`src/rtl/lbm_fixed_divider.sv`:
```
// lbm_fixed_divider: sequential signed fixed-point divider for the LBM velocity step.
// Restoring division, one quotient bit per clock, with sign fix-up and saturation.
//
// Ports:
//   Clk          system clock, rising edge
//   Reset        asynchronous active-high reset
//   div_start    request, sampled only while idle
//   dividend     signed numerator (momentum), Q(DATA_WIDTH-FRAC_BITS).FRAC_BITS
//   divisor      signed denominator (density), same format
//   quotient     signed result, held until the next completion
//   div_valid    one-cycle registered pulse when quotient is updated
//   div_busy     high whenever a division is in progress
//   div_by_zero  status of the last completed division: divisor was zero
//   div_ovf      status of the last completed division: result saturated
//
// Build option: define LBM_DIV_ROUND_EN to round half-up using one extra guard
// iteration; otherwise the result is truncated toward zero.

module lbm_fixed_divider #(
    parameter int unsigned DATA_WIDTH = 32,
    parameter int unsigned FRAC_BITS  = 16
) (
    input  logic                  Clk,
    input  logic                  Reset,
    input  logic                  div_start,
    input  logic [DATA_WIDTH-1:0] dividend,
    input  logic [DATA_WIDTH-1:0] divisor,
    output logic [DATA_WIDTH-1:0] quotient,
    output logic                  div_valid,
    output logic                  div_busy,
    output logic                  div_by_zero,
    output logic                  div_ovf
);

`ifdef LBM_DIV_ROUND_EN
    localparam int unsigned NIter = DATA_WIDTH + FRAC_BITS + 1;
`else
    localparam int unsigned NIter = DATA_WIDTH + FRAC_BITS;
`endif
    // The numerator register doubles as the quotient register: each iteration
    // shifts one numerator bit out of the top and one quotient bit in at the bottom.
    localparam int unsigned NumW      = NIter;
    localparam int unsigned CntW      = $clog2(NIter + 1);
    localparam int unsigned LoadShift = NIter - DATA_WIDTH;

    localparam logic [CntW-1:0]       LastCnt = CntW'(NIter - 1);
    localparam logic [NumW-1:0]       MaxPos  = NumW'({(DATA_WIDTH-1){1'b1}});
    localparam logic [NumW-1:0]       MaxNeg  = MaxPos + NumW'(1);
    localparam logic [DATA_WIDTH-1:0] SatPos  = {1'b0, {(DATA_WIDTH-1){1'b1}}};
    localparam logic [DATA_WIDTH-1:0] SatNeg  = {1'b1, {(DATA_WIDTH-1){1'b0}}};

    typedef enum logic [1:0] {
        StIdle,
        StCalc,
        StFix
    } state_e;

    state_e                state_q, state_d;
    logic [CntW-1:0]       cnt_q, cnt_d;
    logic [NumW-1:0]       num_q, num_d;
    logic [DATA_WIDTH-1:0] rem_q, rem_d;
    logic [DATA_WIDTH:0]   dvs_q, dvs_d;
    logic                  neg_q, neg_d;
    logic                  a_neg_q, a_neg_d;
    logic                  zero_q, zero_d;
    logic [DATA_WIDTH-1:0] quo_q, quo_d;
    logic                  valid_q, valid_d;
    logic                  dbz_q, dbz_d;
    logic                  ovf_q, ovf_d;

    // Operand magnitudes carry one extra bit so -2^(DATA_WIDTH-1) stays exact.
    logic [DATA_WIDTH:0]   ext_a, ext_b, mag_a, mag_b;
    logic [DATA_WIDTH:0]   rem_sh;
    logic [DATA_WIDTH-1:0] rem_sub;
    logic                  ge;
    logic [NumW-1:0]       mag;
    logic [DATA_WIDTH-1:0] neg_res;

    always_comb begin
        ext_a = {dividend[DATA_WIDTH-1], dividend};
        ext_b = {divisor[DATA_WIDTH-1], divisor};
        mag_a = dividend[DATA_WIDTH-1] ? -ext_a : ext_a;
        mag_b = divisor[DATA_WIDTH-1] ? -ext_b : ext_b;
    end

    // Partial remainder is always < divisor <= 2^(DATA_WIDTH-1), so the
    // subtraction result fits in DATA_WIDTH bits.
    always_comb begin
        rem_sh  = {rem_q, num_q[NumW-1]};
        ge      = (rem_sh >= dvs_q);
        rem_sub = DATA_WIDTH'(rem_sh - dvs_q);
    end

`ifdef LBM_DIV_ROUND_EN
    // LSB of num_q is the guard bit; adding it rounds the magnitude half-up.
    always_comb mag = {1'b0, num_q[NumW-1:1]} + NumW'(num_q[0]);
`else
    always_comb mag = num_q;
`endif

    always_comb neg_res = -mag[DATA_WIDTH-1:0];

    always_comb begin
        state_d = state_q;
        cnt_d   = cnt_q;
        num_d   = num_q;
        rem_d   = rem_q;
        dvs_d   = dvs_q;
        neg_d   = neg_q;
        a_neg_d = a_neg_q;
        zero_d  = zero_q;
        quo_d   = quo_q;
        valid_d = 1'b0;
        dbz_d   = dbz_q;
        ovf_d   = ovf_q;

        unique case (state_q)
            StIdle: begin
                if (div_start) begin
                    neg_d   = dividend[DATA_WIDTH-1] ^ divisor[DATA_WIDTH-1];
                    a_neg_d = dividend[DATA_WIDTH-1];
                    zero_d  = (divisor == '0);
                    num_d   = NumW'(mag_a) << LoadShift;
                    dvs_d   = mag_b;
                    rem_d   = '0;
                    cnt_d   = '0;
                    state_d = (divisor == '0) ? StFix : StCalc;
                end
            end
            StCalc: begin
                num_d = {num_q[NumW-2:0], ge};
                rem_d = ge ? rem_sub : rem_sh[DATA_WIDTH-1:0];
                cnt_d = cnt_q + CntW'(1);
                if (cnt_q == LastCnt) begin
                    state_d = StFix;
                end
            end
            StFix: begin
                valid_d = 1'b1;
                state_d = StIdle;
                if (zero_q) begin
                    quo_d = a_neg_q ? SatNeg : SatPos;
                    dbz_d = 1'b1;
                    ovf_d = 1'b0;
                end else begin
                    dbz_d = 1'b0;
                    if (neg_q) begin
                        ovf_d = (mag > MaxNeg);
                        quo_d = (mag > MaxNeg) ? SatNeg : neg_res;
                    end else begin
                        ovf_d = (mag > MaxPos);
                        quo_d = (mag > MaxPos) ? SatPos : mag[DATA_WIDTH-1:0];
                    end
                end
            end
            default: state_d = StIdle;
        endcase
    end

    always_ff @(posedge Clk or posedge Reset) begin
        if (Reset) begin
            state_q <= StIdle;
            cnt_q   <= '0;
            num_q   <= '0;
            rem_q   <= '0;
            dvs_q   <= '0;
            neg_q   <= 1'b0;
            a_neg_q <= 1'b0;
            zero_q  <= 1'b0;
            quo_q   <= '0;
            valid_q <= 1'b0;
            dbz_q   <= 1'b0;
            ovf_q   <= 1'b0;
        end else begin
            state_q <= state_d;
            cnt_q   <= cnt_d;
            num_q   <= num_d;
            rem_q   <= rem_d;
            dvs_q   <= dvs_d;
            neg_q   <= neg_d;
            a_neg_q <= a_neg_d;
            zero_q  <= zero_d;
            quo_q   <= quo_d;
            valid_q <= valid_d;
            dbz_q   <= dbz_d;
            ovf_q   <= ovf_d;
        end
    end

    assign quotient    = quo_q;
    assign div_valid   = valid_q;
    assign div_busy    = (state_q != StIdle);
    assign div_by_zero = dbz_q;
    assign div_ovf     = ovf_q;

endmodule

```
`config.mk`:
```
export PLATFORM = ihp-sg13g2
export DESIGN_NAME = lbm_fixed_divider
export DESIGN_NICKNAME = d
export VERILOG_FILES = /design/src/rtl/lbm_fixed_divider.sv
export SDC_FILE = /design/constraint.sdc
export NUM_CORES = 1
export LEC_CHECK = 0
export BUFFER_PORTS_ARGS = -buffer_cell sg13g2_buf_4
export CAP_MARGIN = 0
export CORE_MARGIN = 24
export CORE_UTILIZATION = 35
export DETAILED_ROUTE_END_ITERATION = 6
export GPL_TIMING_DRIVEN = 0
export PLACE_DENSITY = 0.57
export RECOVER_POWER = 50
export SETUP_SLACK_MARGIN = 0.15
export SYNTH_ARGS = -nofsm -noshare
export SYNTH_HDL_FRONTEND = slang
export SYNTH_SLANG_ARGS = --single-unit
```
`constraint.sdc`:
```
create_clock -name Clk -period 3.7 [get_ports Clk]
set_clock_uncertainty 0.15 [all_clocks]
set_input_delay 0.74 -clock Clk [delete_from_list [all_inputs] [get_ports Clk]]
set_output_delay 0.74 -clock Clk [all_outputs]
set_load 0.02 [all_outputs]
```
==> qor.yml, run 1 <==
muxShareOfSynthArea_pct: 0.555
numCtsBuffers: 49
hold_path_class: "flop to flop"
tns_ps: 0
ys_warn_count: 1
comb_power_share_pct: 40.8
ys_ff_latch: 158
relSlewSlack_pct: 74.7
cts_tree: "built"
drc_errors: 0
period_minus_slack_ps: 3100
finalPower_uw: 9280
cts_root_buffer: "buf_8"
hold_violations: 0
grt_max_degree: 17
tightest_slew_ps: 635
row_count: 61
via_count: 10500
wl_per_cell_um: 29.3
place_ws_ps: 134
outcome: "finished with violations"
portBuffers: 100
seqPwrFrac_pct: 38.8
ir_drop_uv: 11600
clkTransAtPathRegs_ps: 30
crit_fanout: 8
hpwl_um: 38100
cts.htree.levels: 5
vias_per_cell: 6.42
synthXorXnorAreaFrac_pct: 9.18
final_area_um2: 23000
hold_buffers: 0
rsz0062_at_grt: "false"
synthSimpleGateAreaFrac_pct: 23.7
gr-total-overflow: 0
cts_buffer_depth: 3
mappedNetlistNets: 1454
die_area_um2: 81000
p_per_area_nw_per_um2: 403
p_sw_uw: 3080
worstSetupStartpointType: "flop"
clkLatencyLatePin_ps: 370
place_area_um2: 21800
worst_slack_ps: 595
drt_iter0_drc: 516
synthCells: 1387
die-height_um: 285
ctsResizeCount: 0
grt_pass1_wl_um: 74000
drt_first_pass_iters: 4
finalMaxSlewViolations: 0
end_kind: "flop"
intPower_uw: 6200
p_sw_share_pct: 33.2
timing.final.crit_share_pct: 83.9
antenna_found_initial: 0
ys_types: 36
critical_path_class: "flop to flop"
syn_area_um2: 19600
wl_um: 48000
postCtsSetupBuffers: 0
track_usage_pct: 7.80
violations: "fanout limit"
final_common_cell: "buf_1"
yosysSeqAreaShare_pct: 39.5
nWellTaps: 0
grt_pass1_vias: 10700
fmax_mhz: 322
core_area_um2: 54600
initial_core_util_pct: 35.9
drv_cap: 0
avgSynthCellArea_um2: 14.1
finalSetupViolations: 0
synth_top_flop_cell: "dfrbpq_1"
most-common-layout-cells: "238 x buf_1, 189 x o21ai_1, 169 x nand2_1"
num_io_pins: 103
place_congestion: 0.506
drive_gt1_share_pct: 9.47
arrival_ps: 3190
critPathRequiredTime_ps: 3780
p_leak_uw: 2.09
num_antenna_cells: 0
die_width_um: 285
synth_compound_gate_area_share_pct: 19.7
final_antenna_net_count: 0
clock-sinks: 158
final_nets: 1704
drv_fanout: 1
synth_comb_area_leader: "simple AND/OR/NAND/NOR gates"
area_growth_pct: 17.5
power_frac_clock_pct: 20.4
## synthesized netlist by cell type, types with 10 or more instances
| master | count | area [um^2] |
|---|---|---|
| nor2b_1 | 38 | 345 |
| nor2_1 | 93 | 675 |
| a22oi_1 | 48 | 521 |
| and2_1 | 16 | 145 |
| nand2b_1 | 51 | 463 |
| nor3_1 | 28 | 254 |
| a221oi_1 | 63 | 914 |
| nor3_2 | 10 | 163 |
| xnor2_1 | 76 | 1100 |
| nand2_1 | 169 | 1230 |
| or2_1 | 28 | 254 |
| o21ai_1 | 189 | 1710 |
| nand3_1 | 21 | 191 |
| nand4_1 | 13 | 142 |
| buf_1 | 104 | 755 |
| a21o_1 | 16 | 203 |
| nor4_1 | 19 | 207 |
| a21oi_1 | 52 | 472 |
| dfrbpq_1 | 158 | 7740 |
| inv_1 | 78 | 425 |
| xor2_1 | 48 | 697 |
## through the flow
step	cells	hold slack [ps]	util, %
final	1637	125	42.2
after CTS	1637	136	42.7
after global placement	1487	125	38.6
after global routing	1637	142	42.2
after floorplan	1387	113	-
after detailed placement	1586	129	39.9
## area by class of cell
cell class | count | area, um^2
Sequential cell | 158 | 7740
Clock inverter | 2 | 10.9
Inverter | 78 | 425
Fill cell | 3444 | 31500
Timing Repair Buffer | 199 | 1920
Buffer | 125 | 1040
Clock buffer | 49 | 1500
Multi-Input combinational cell | 1026 | 10400
## power by group through the flow
stage	Sequential (uW)	Clock (uW)	Combinational [uW]
finish	3600	1890	3780
global route	3660	1980	4230
CTS	3600	1910	3770
detailed placement	3620	0	3750
global placement	3620	0	3580
floorplan	3540	0	2850
## routing by layer
layer	routed length [um]	up-vias	part of all wire, %	GRT usage, %
Metal1	-	5398	-	-
Metal2	24100	4874	50	18.1
Metal3	22800	230	48	13.5
Metal4	1090	0	2.3	0.00528
Metal5	0	-	0	0
## cell families after synthesis
kind of cell,count (synthesis)
XOR/XNOR,124
buffers and inverters,203
multiplexers,6
flip-flops,158
AO/OA/AOI/OAI,370
AND/OR/NAND/NOR,526
## worst paths after layout
path,cells past startpoint,slack (ps),from,to
min in group asynchronous,4,920,Reset,mag[3]
min,2,130,quotient[7],quotient[7]
max reg2reg,18,600,mag[1],quotient[18]
min reg2reg,2,130,quotient[7],quotient[7]
max,18,600,mag[1],quotient[18]
max in group asynchronous,6,1860,Reset,quotient[9]
## state kept, by name, indices dropped and copies added, names as in the netlist
| register | count |
|---|---|
| cnt_q | 6 |
| div_valid | 1 |
| neg_q | 1 |
| quotient | 32 |
| zero_q | 1 |
| div_by_zero | 1 |
| a_neg_q | 1 |
| rem_q | 32 |
| state_q | 2 |
| mag | 48 |
| div_ovf | 1 |
| dvs_q | 32 |
## critical path, cell delays in order (launching register included)
cell and delay [ps]:
dfrbpq_1 170, buf_4 90, or4_1 210, buf_4 90
nor4_2 330, and4_1 270, buf_8 90, nand2_2 60
or4_1 200, buf_4 90, nor3_2 110, nand2b_2 70
a21o_1 130, buf_4 90, nor2_2 190, buf_8 140
buf_1 210, a221oi_1 160, o21ai_1 130
(Power assumes the default switching activity.)
==> run 2, diff against run 1 <==
ABC_AREA = 1   (was unset)
clock period = 2.7 ns   (was 3.7 ns; I/O delays follow)
==> run 2 against run 1 <==
  * The flow finishes with violations (fanout limit, setup timing)
  * Die area down 6.8%
  * Sequential power up 39%
  * Area after synthesis down 8.2%
  * Maximum frequency down 18%
  * Power up 51%
  * Critical path depth up 27
  * Register-to-register slack worse by 1700 ps
  * Utilization up 6.3 points
==> qor.yml, run 2 <==
finalSetupViolations: 86
hpwl_um: 31500
gr-total-overflow: 0
drv_fanout: 1
cts_root_buffer: "buf_8"
finalCoreUtilization_pct: 48.5
slowest_delay_ps: 190
r2r-end: "quotient[12]"
clock-sinks: 158
die_width_um: 275
yosysSeqAreaShare_pct: 43.0
nWellTaps: 0
drv_cap: 0
critical_path_class: "flop to flop"
relSlewSlack_pct: 88.3
muxShareOfSynthArea_pct: 0
mappedNetlistNets: 1359
die-height_um: 275
num_io_pins: 103
hold_buffers: 0
worstSetupStartpointType: "flop"
ys_ff_latch: 158
crit_slowest_cell: "dfrbpq_2"
synth_top_flop_cell: "dfrbpq_1"
drt_iter0_drc: 628
fmax_mhz: 265
clkTransAtPathRegs_ps: 20
area_growth_pct: 36.2
ir_drop_uv: 15500
final_common_cell: "buf_1"
final_antenna_net_count: 0
violations: "fanout limit, setup timing"
drt-metal2-wl_um: 23600
avgSynthCellArea_um2: 13.9
ys_warn_count: 1
grt_pass1_vias: 9631
most-common-layout-cells: "373 x buf_1, 184 x o21ai_1, 158 x nand2_1"
p_leak_uw: 1.80
grt_pass1_wl_um: 64600
drt_first_pass_iters: 4
initial_core_util_pct: 35.6
wl_per_cell_um: 25.0
clkLatencyLatePin_ps: 380
antenna_found_initial: 0
drive_gt1_share_pct: 19.3
maxUsedRoutingLayer: "Metal5"
finalPower_uw: 14000
synthCells: 1292
timing.final.crit_share_pct: 140
final_nets: 1845
cts_tree: "built"
wl_metal3_um: 18900
wl_um: 44400
synth.most_common_cell: "nand2_1"
yosys-top-cells-area: "dfrbpq_1 43%, o21ai_1 9.3%, nand2_1 8.5%, xnor2_1 7.0%, a21oi_1 6.6%"
cts_buffer_depth: 3
num_antenna_cells: 0
synth_top_area_cell: "dfrbpq_1"
hold_violations: 0
min_to: "rem_q[15]"
arrival_ps: 3870
place_congestion: 0.520
portBuffers: 101
syn_area_um2: 18000
drc_errors: 0
nFillCells: 2952
regArea_um2: 7750
synth_comb_area_leader: "simple AND/OR/NAND/NOR gates"
grt_max_degree: 17
cts.htree.levels: 5
hold_path_class: "flop to flop"
track_usage_pct: 7.18
ys_types: 37
period_minus_slack_ps: 3770
numCtsBuffers: 49
worst_slack_ps: -1070
critPathRequiredTime_ps: 2800
rsz0062_at_grt: "true"
end_kind: "flop"
via_count: 10200
crit_fanout: 3
rr_worst_depth: 45
core_area_um2: 50500
wl_metal4_um: 1900
path_common_cell: "buf_1"
row_count: 59
synthXorXnorAreaFrac_pct: 9.67
synthSimpleGateAreaFrac_pct: 21.1
multi_input_area_um2: 9350
vias_per_cell: 5.74
largest_reg_flops: 48
outcome: "finished with violations"
die_area_um2: 75500
synth_commonest_cells: "211 x nand2_1, 184 x o21ai_1, 158 x dfrbpq_1"
p_per_area_nw_per_um2: 572
synth_top_area_share_pct: 43.0
hp-start: "rem_q[15]"
synth_compound_gate_area_share_pct: 18.6
rr_startpoint: "mag[0]"
whs_path_depth: 2
rrSetupSlack_ps: -1070
tightest_slew_ps: 294
finalMaxSlewViolations: 0
## run 2: cell types whose count changed after synthesis, sizes merged, moves of 28 or more
cell and delta:
nor3 -34, a21oi +78, inv +47, a221oi -33, a22oi -46, nor2 +57
nor2b -28, buf -60, nand2 +57
## run 2: logic make-up after synthesis
family,after synthesis
and+or+nand+nor,472
DFF,158
AOI/OAI and AO/OA,350
xor gates and xnor gates,120
buffers and inverters,192
## run 2: worst max path at each step
| stage | startpoint | to | cells after the start | slack, ps |
|---|---|---|---|---|
| 2_1_floorplan | divisor[2] | state_q[0] | 33 | -500 |
| 6_report | mag[0] | quotient[12] | 45 | -1070 |
| 3_5_place_dp | divisor[1] | state_q[0] | 34 | -1070 |
| 4_1_cts | divisor[1] | state_q[0] | 34 | -680 |
| 3_3_place_gp | divisor[0] | state_q[0] | 33 | -1030 |
| 5_1_grt | mag[0] | quotient[12] | 45 | -1320 |
## run 2: layer usage
layer	GRT usage, %	up-vias
Metal1	-	5327
Metal2	17.8	4556
Metal3	11.5	322
Metal4	0	4
Metal5	0	-
## run 2: power breakdown
part,switching [uW],internal (uW),total [uW]
sequential,437,4590,5020
clock,818,1760,2580
combinational,3460,2970,6440
## run 2: worst max-delay path, delay by kind of cell (launching register included)
kind	cells	cell delay, ps
buffers and inverters	31	2160
AND/OR/NAND/NOR	11	830
AO/OA/AOI/OAI	2	260
flip-flops	1	190
XOR/XNOR	1	80
## run 2: area by class of cell
class                           count  area share, %
Sequential cell                   158           31.6
Clock inverter                      2         0.0444
Clock buffer                       49           6.13
Buffer                             67           3.73
Multi-Input combinational cell    942           38.1
Timing Repair Buffer              435           17.4
Inverter                          125           2.97
## run 2: metrics by stage
stage          cells  TNS [ps]  hold slack, ps  setup WS (ps)  instance area [um^2]
4_1_cts         1596    -26710             139           -683                 22700
3_5_place_dp    1485    -55100             131          -1070                 20400
3_3_place_gp    1393    -80200             126          -1030                 19700
6_report        1778    -33720             137          -1070                 24500
2_1_floorplan   1292    -13920             115           -497                 18300
5_1_grt         1778    -51900             154          -1320                 24500
## run 2: timing repair
action / 4_1_cts / 5_1_grt
pin swaps: 34 / 87
gates resized for setup: 48 / 98
setup endpoints to repair: 85 / 93
setup buffers: 60 / 182
==> run 3, diff against run 2 <==
CORE_ASPECT_RATIO = 2   (was unset)
==> run 3 against run 2 <==
  * The flow still finishes with violations (fanout limit, setup timing)
  * Via count about the same
  * Sequential share of layout area shrank 0.96 points
  * Highest routed layer unchanged
  * Largest cell class unchanged
  * Non-clock buffer count decreased by 30
  * Routed wire length up 5.0%
  * Critical endpoint is now quotient[8]
  * Register-to-register slack got worse by 170 ps
  * Largest power group unchanged
  * Die area is 1.7% higher
  * Utilization up 1.1 points
  * Combinational power up 9.8%
==> qor.yml, run 3 (synthesis results as in run 2) <==
final_area_um2: 25300
wl_metal4_um: 2860
drt_first_pass_iters: 5
timing.final.crit_share_pct: 146
drv_fanout: 1
relSlewSlack_pct: 87.7
p_per_area_nw_per_um2: 620
final_common_cell: "buf_1"
cts_root_buffer: "buf_16"
hold_buffers: 0
crit_start: "mag[0]"
core_area_um2: 50900
arrival_ps: 3970
worstSetupStartpointType: "flop"
place_area_um2: 20400
initial_core_util_pct: 35.4
die_width_um: 208
num_io_pins: 103
antenna_found_initial: 0
die_area_um2: 76800
portBuffers: 101
clock-sinks: 158
drive_gt1_share_pct: 21.3
tightest_slew_ps: 309
most-common-layout-cells: "304 x buf_1, 184 x o21ai_1, 163 x nand2_1"
final_nets: 1815
place_congestion: 0.488
period_minus_slack_ps: 3950
wl_per_cell_um: 26.7
cts_buffer_depth: 3
cts_tree: "built"
clkTransAtPathRegs_ps: 20
p_leak_uw: 1.81
finalMaxSlewViolations: 0
rrSetupSlack_ps: -1250
nFillCells: 2960
slowest_delay_ps: 190
hold_path_class: "flop to flop"
finalSetupViolations: 85
place_ws_ps: -1080
end_kind: "flop"
largest_reg_flops: 48
critical_path_class: "flop to flop"
critPathRequiredTime_ps: 2720
violations: "fanout limit, setup timing"
grt_pass1_vias: 9655
gr-total-overflow: 0
drv_cap: 0
drt-metal2-wl_um: 27000
hold_violations: 0
path_common_cell: "buf_1"
drc_errors: 0
wl_um: 46700
cts.htree.levels: 5
hpwl_um: 33600
row_count: 84
num_antenna_cells: 0
wl_metal3_um: 16800
outcome: "finished with violations"
grt_pass1_wl_um: 67800
track_usage_pct: 7.83
rr_startpoint: "mag[0]"
min_to: "rem_q[29]"
rsz0062_at_grt: "true"
hp-start: "rem_q[29]"
whs_path_depth: 2
clkLatencyLatePin_ps: 290
grt_max_degree: 17
ir_drop_uv: 13300
r2r-end: "quotient[8]"
nWellTaps: 0
crit_fanout: 2
via_count: 10200
numCtsBuffers: 49
crit_slowest_cell: "dfrbpq_2"
fmax_mhz: 253
drt_iter0_drc: 604
worst_slack_ps: -1250
final_antenna_net_count: 0
area_growth_pct: 40.5
die-height_um: 369
vias_per_cell: 5.84
rr_worst_depth: 49
run 3: cell types whose count changed in the layout (fill, tap and decap cells not counted), moves of 5 or more:
cell     before  now
buf_2        11   54
buf_4        87   66
nand2_2      69   64
buf_1       373  304
buf_8        42   21
buf_16       35   73
nand2_1     158  163
run 3: where the power goes:
group / internal [uW] / switching [uW] / total [uW]
sequential: 4590 / 426 / 5020
combinational: 3390 / 3680 / 7070
clock: 2630 / 958 / 3590
total: 10600 / 5070 / 15700
run 3: cell type report:
| cell class | count | area, um^2 | share of cell area (%) |
|---|---|---|---|
| inverter | 125 | 729 | 2.88 |
| timing repair buffer | 405 | 4370 | 17.3 |
| clock inverter | 2 | 10.9 | 0.0430 |
| sequential | 158 | 7750 | 30.6 |
| buffer | 67 | 914 | 3.61 |
| multi-input combinational | 942 | 9300 | 36.8 |
| clock buffer | 49 | 2220 | 8.79 |
run 3: timing repair:
action	in CTS	in global routing
setup buffers	140	73
hold endpoints to repair	0	0
pin swaps	36	96
gates resized for setup	58	154
setup endpoints to repair	87	93
run 3: critical path: cells and delay by family (launching register included):
family | cells | cell delay (ps)
compound gates | 2 | 220
xor+xnor | 1 | 70
buf+inv | 39 | 2670
flops | 1 | 190
simple gates | 7 | 490
run 3: how the worst max path moves through the flow:
stage | cells past startpoint | slack (ps) | to
2_1_floorplan | 33 | -500 | state_q[0]
3_3_place_gp | 34 | -1030 | state_q[0]
3_5_place_dp | 34 | -1080 | state_q[0]
4_1_cts | 34 | -770 | state_q[0]
5_1_grt | 47 | -1470 | quotient[10]
6_report | 49 | -1250 | quotient[8]
run 3: layer usage:
metal   up-vias  share of wire, %  GRT usage [%]
Metal5        -             0.039              0
Metal4        2               6.1          0.690
Metal3      350                36           10.2
Metal2     4589                58           21.6
Metal1     5270                 -              -
run 3: per-stage QoR:
stage          TNS, ps  util [%]  hold WS [ps]  power, uW  cells
2_1_floorplan   -13920         -           115       8300   1292
3_3_place_gp    -86820      38.8           125       9540   1393
5_1_grt         -61490      49.7           154      16500   1748
4_1_cts         -33200      47.1           140      14500   1674
3_5_place_dp    -62720      40.1           134       9860   1483
6_report        -39460      49.7           138      15700   1748
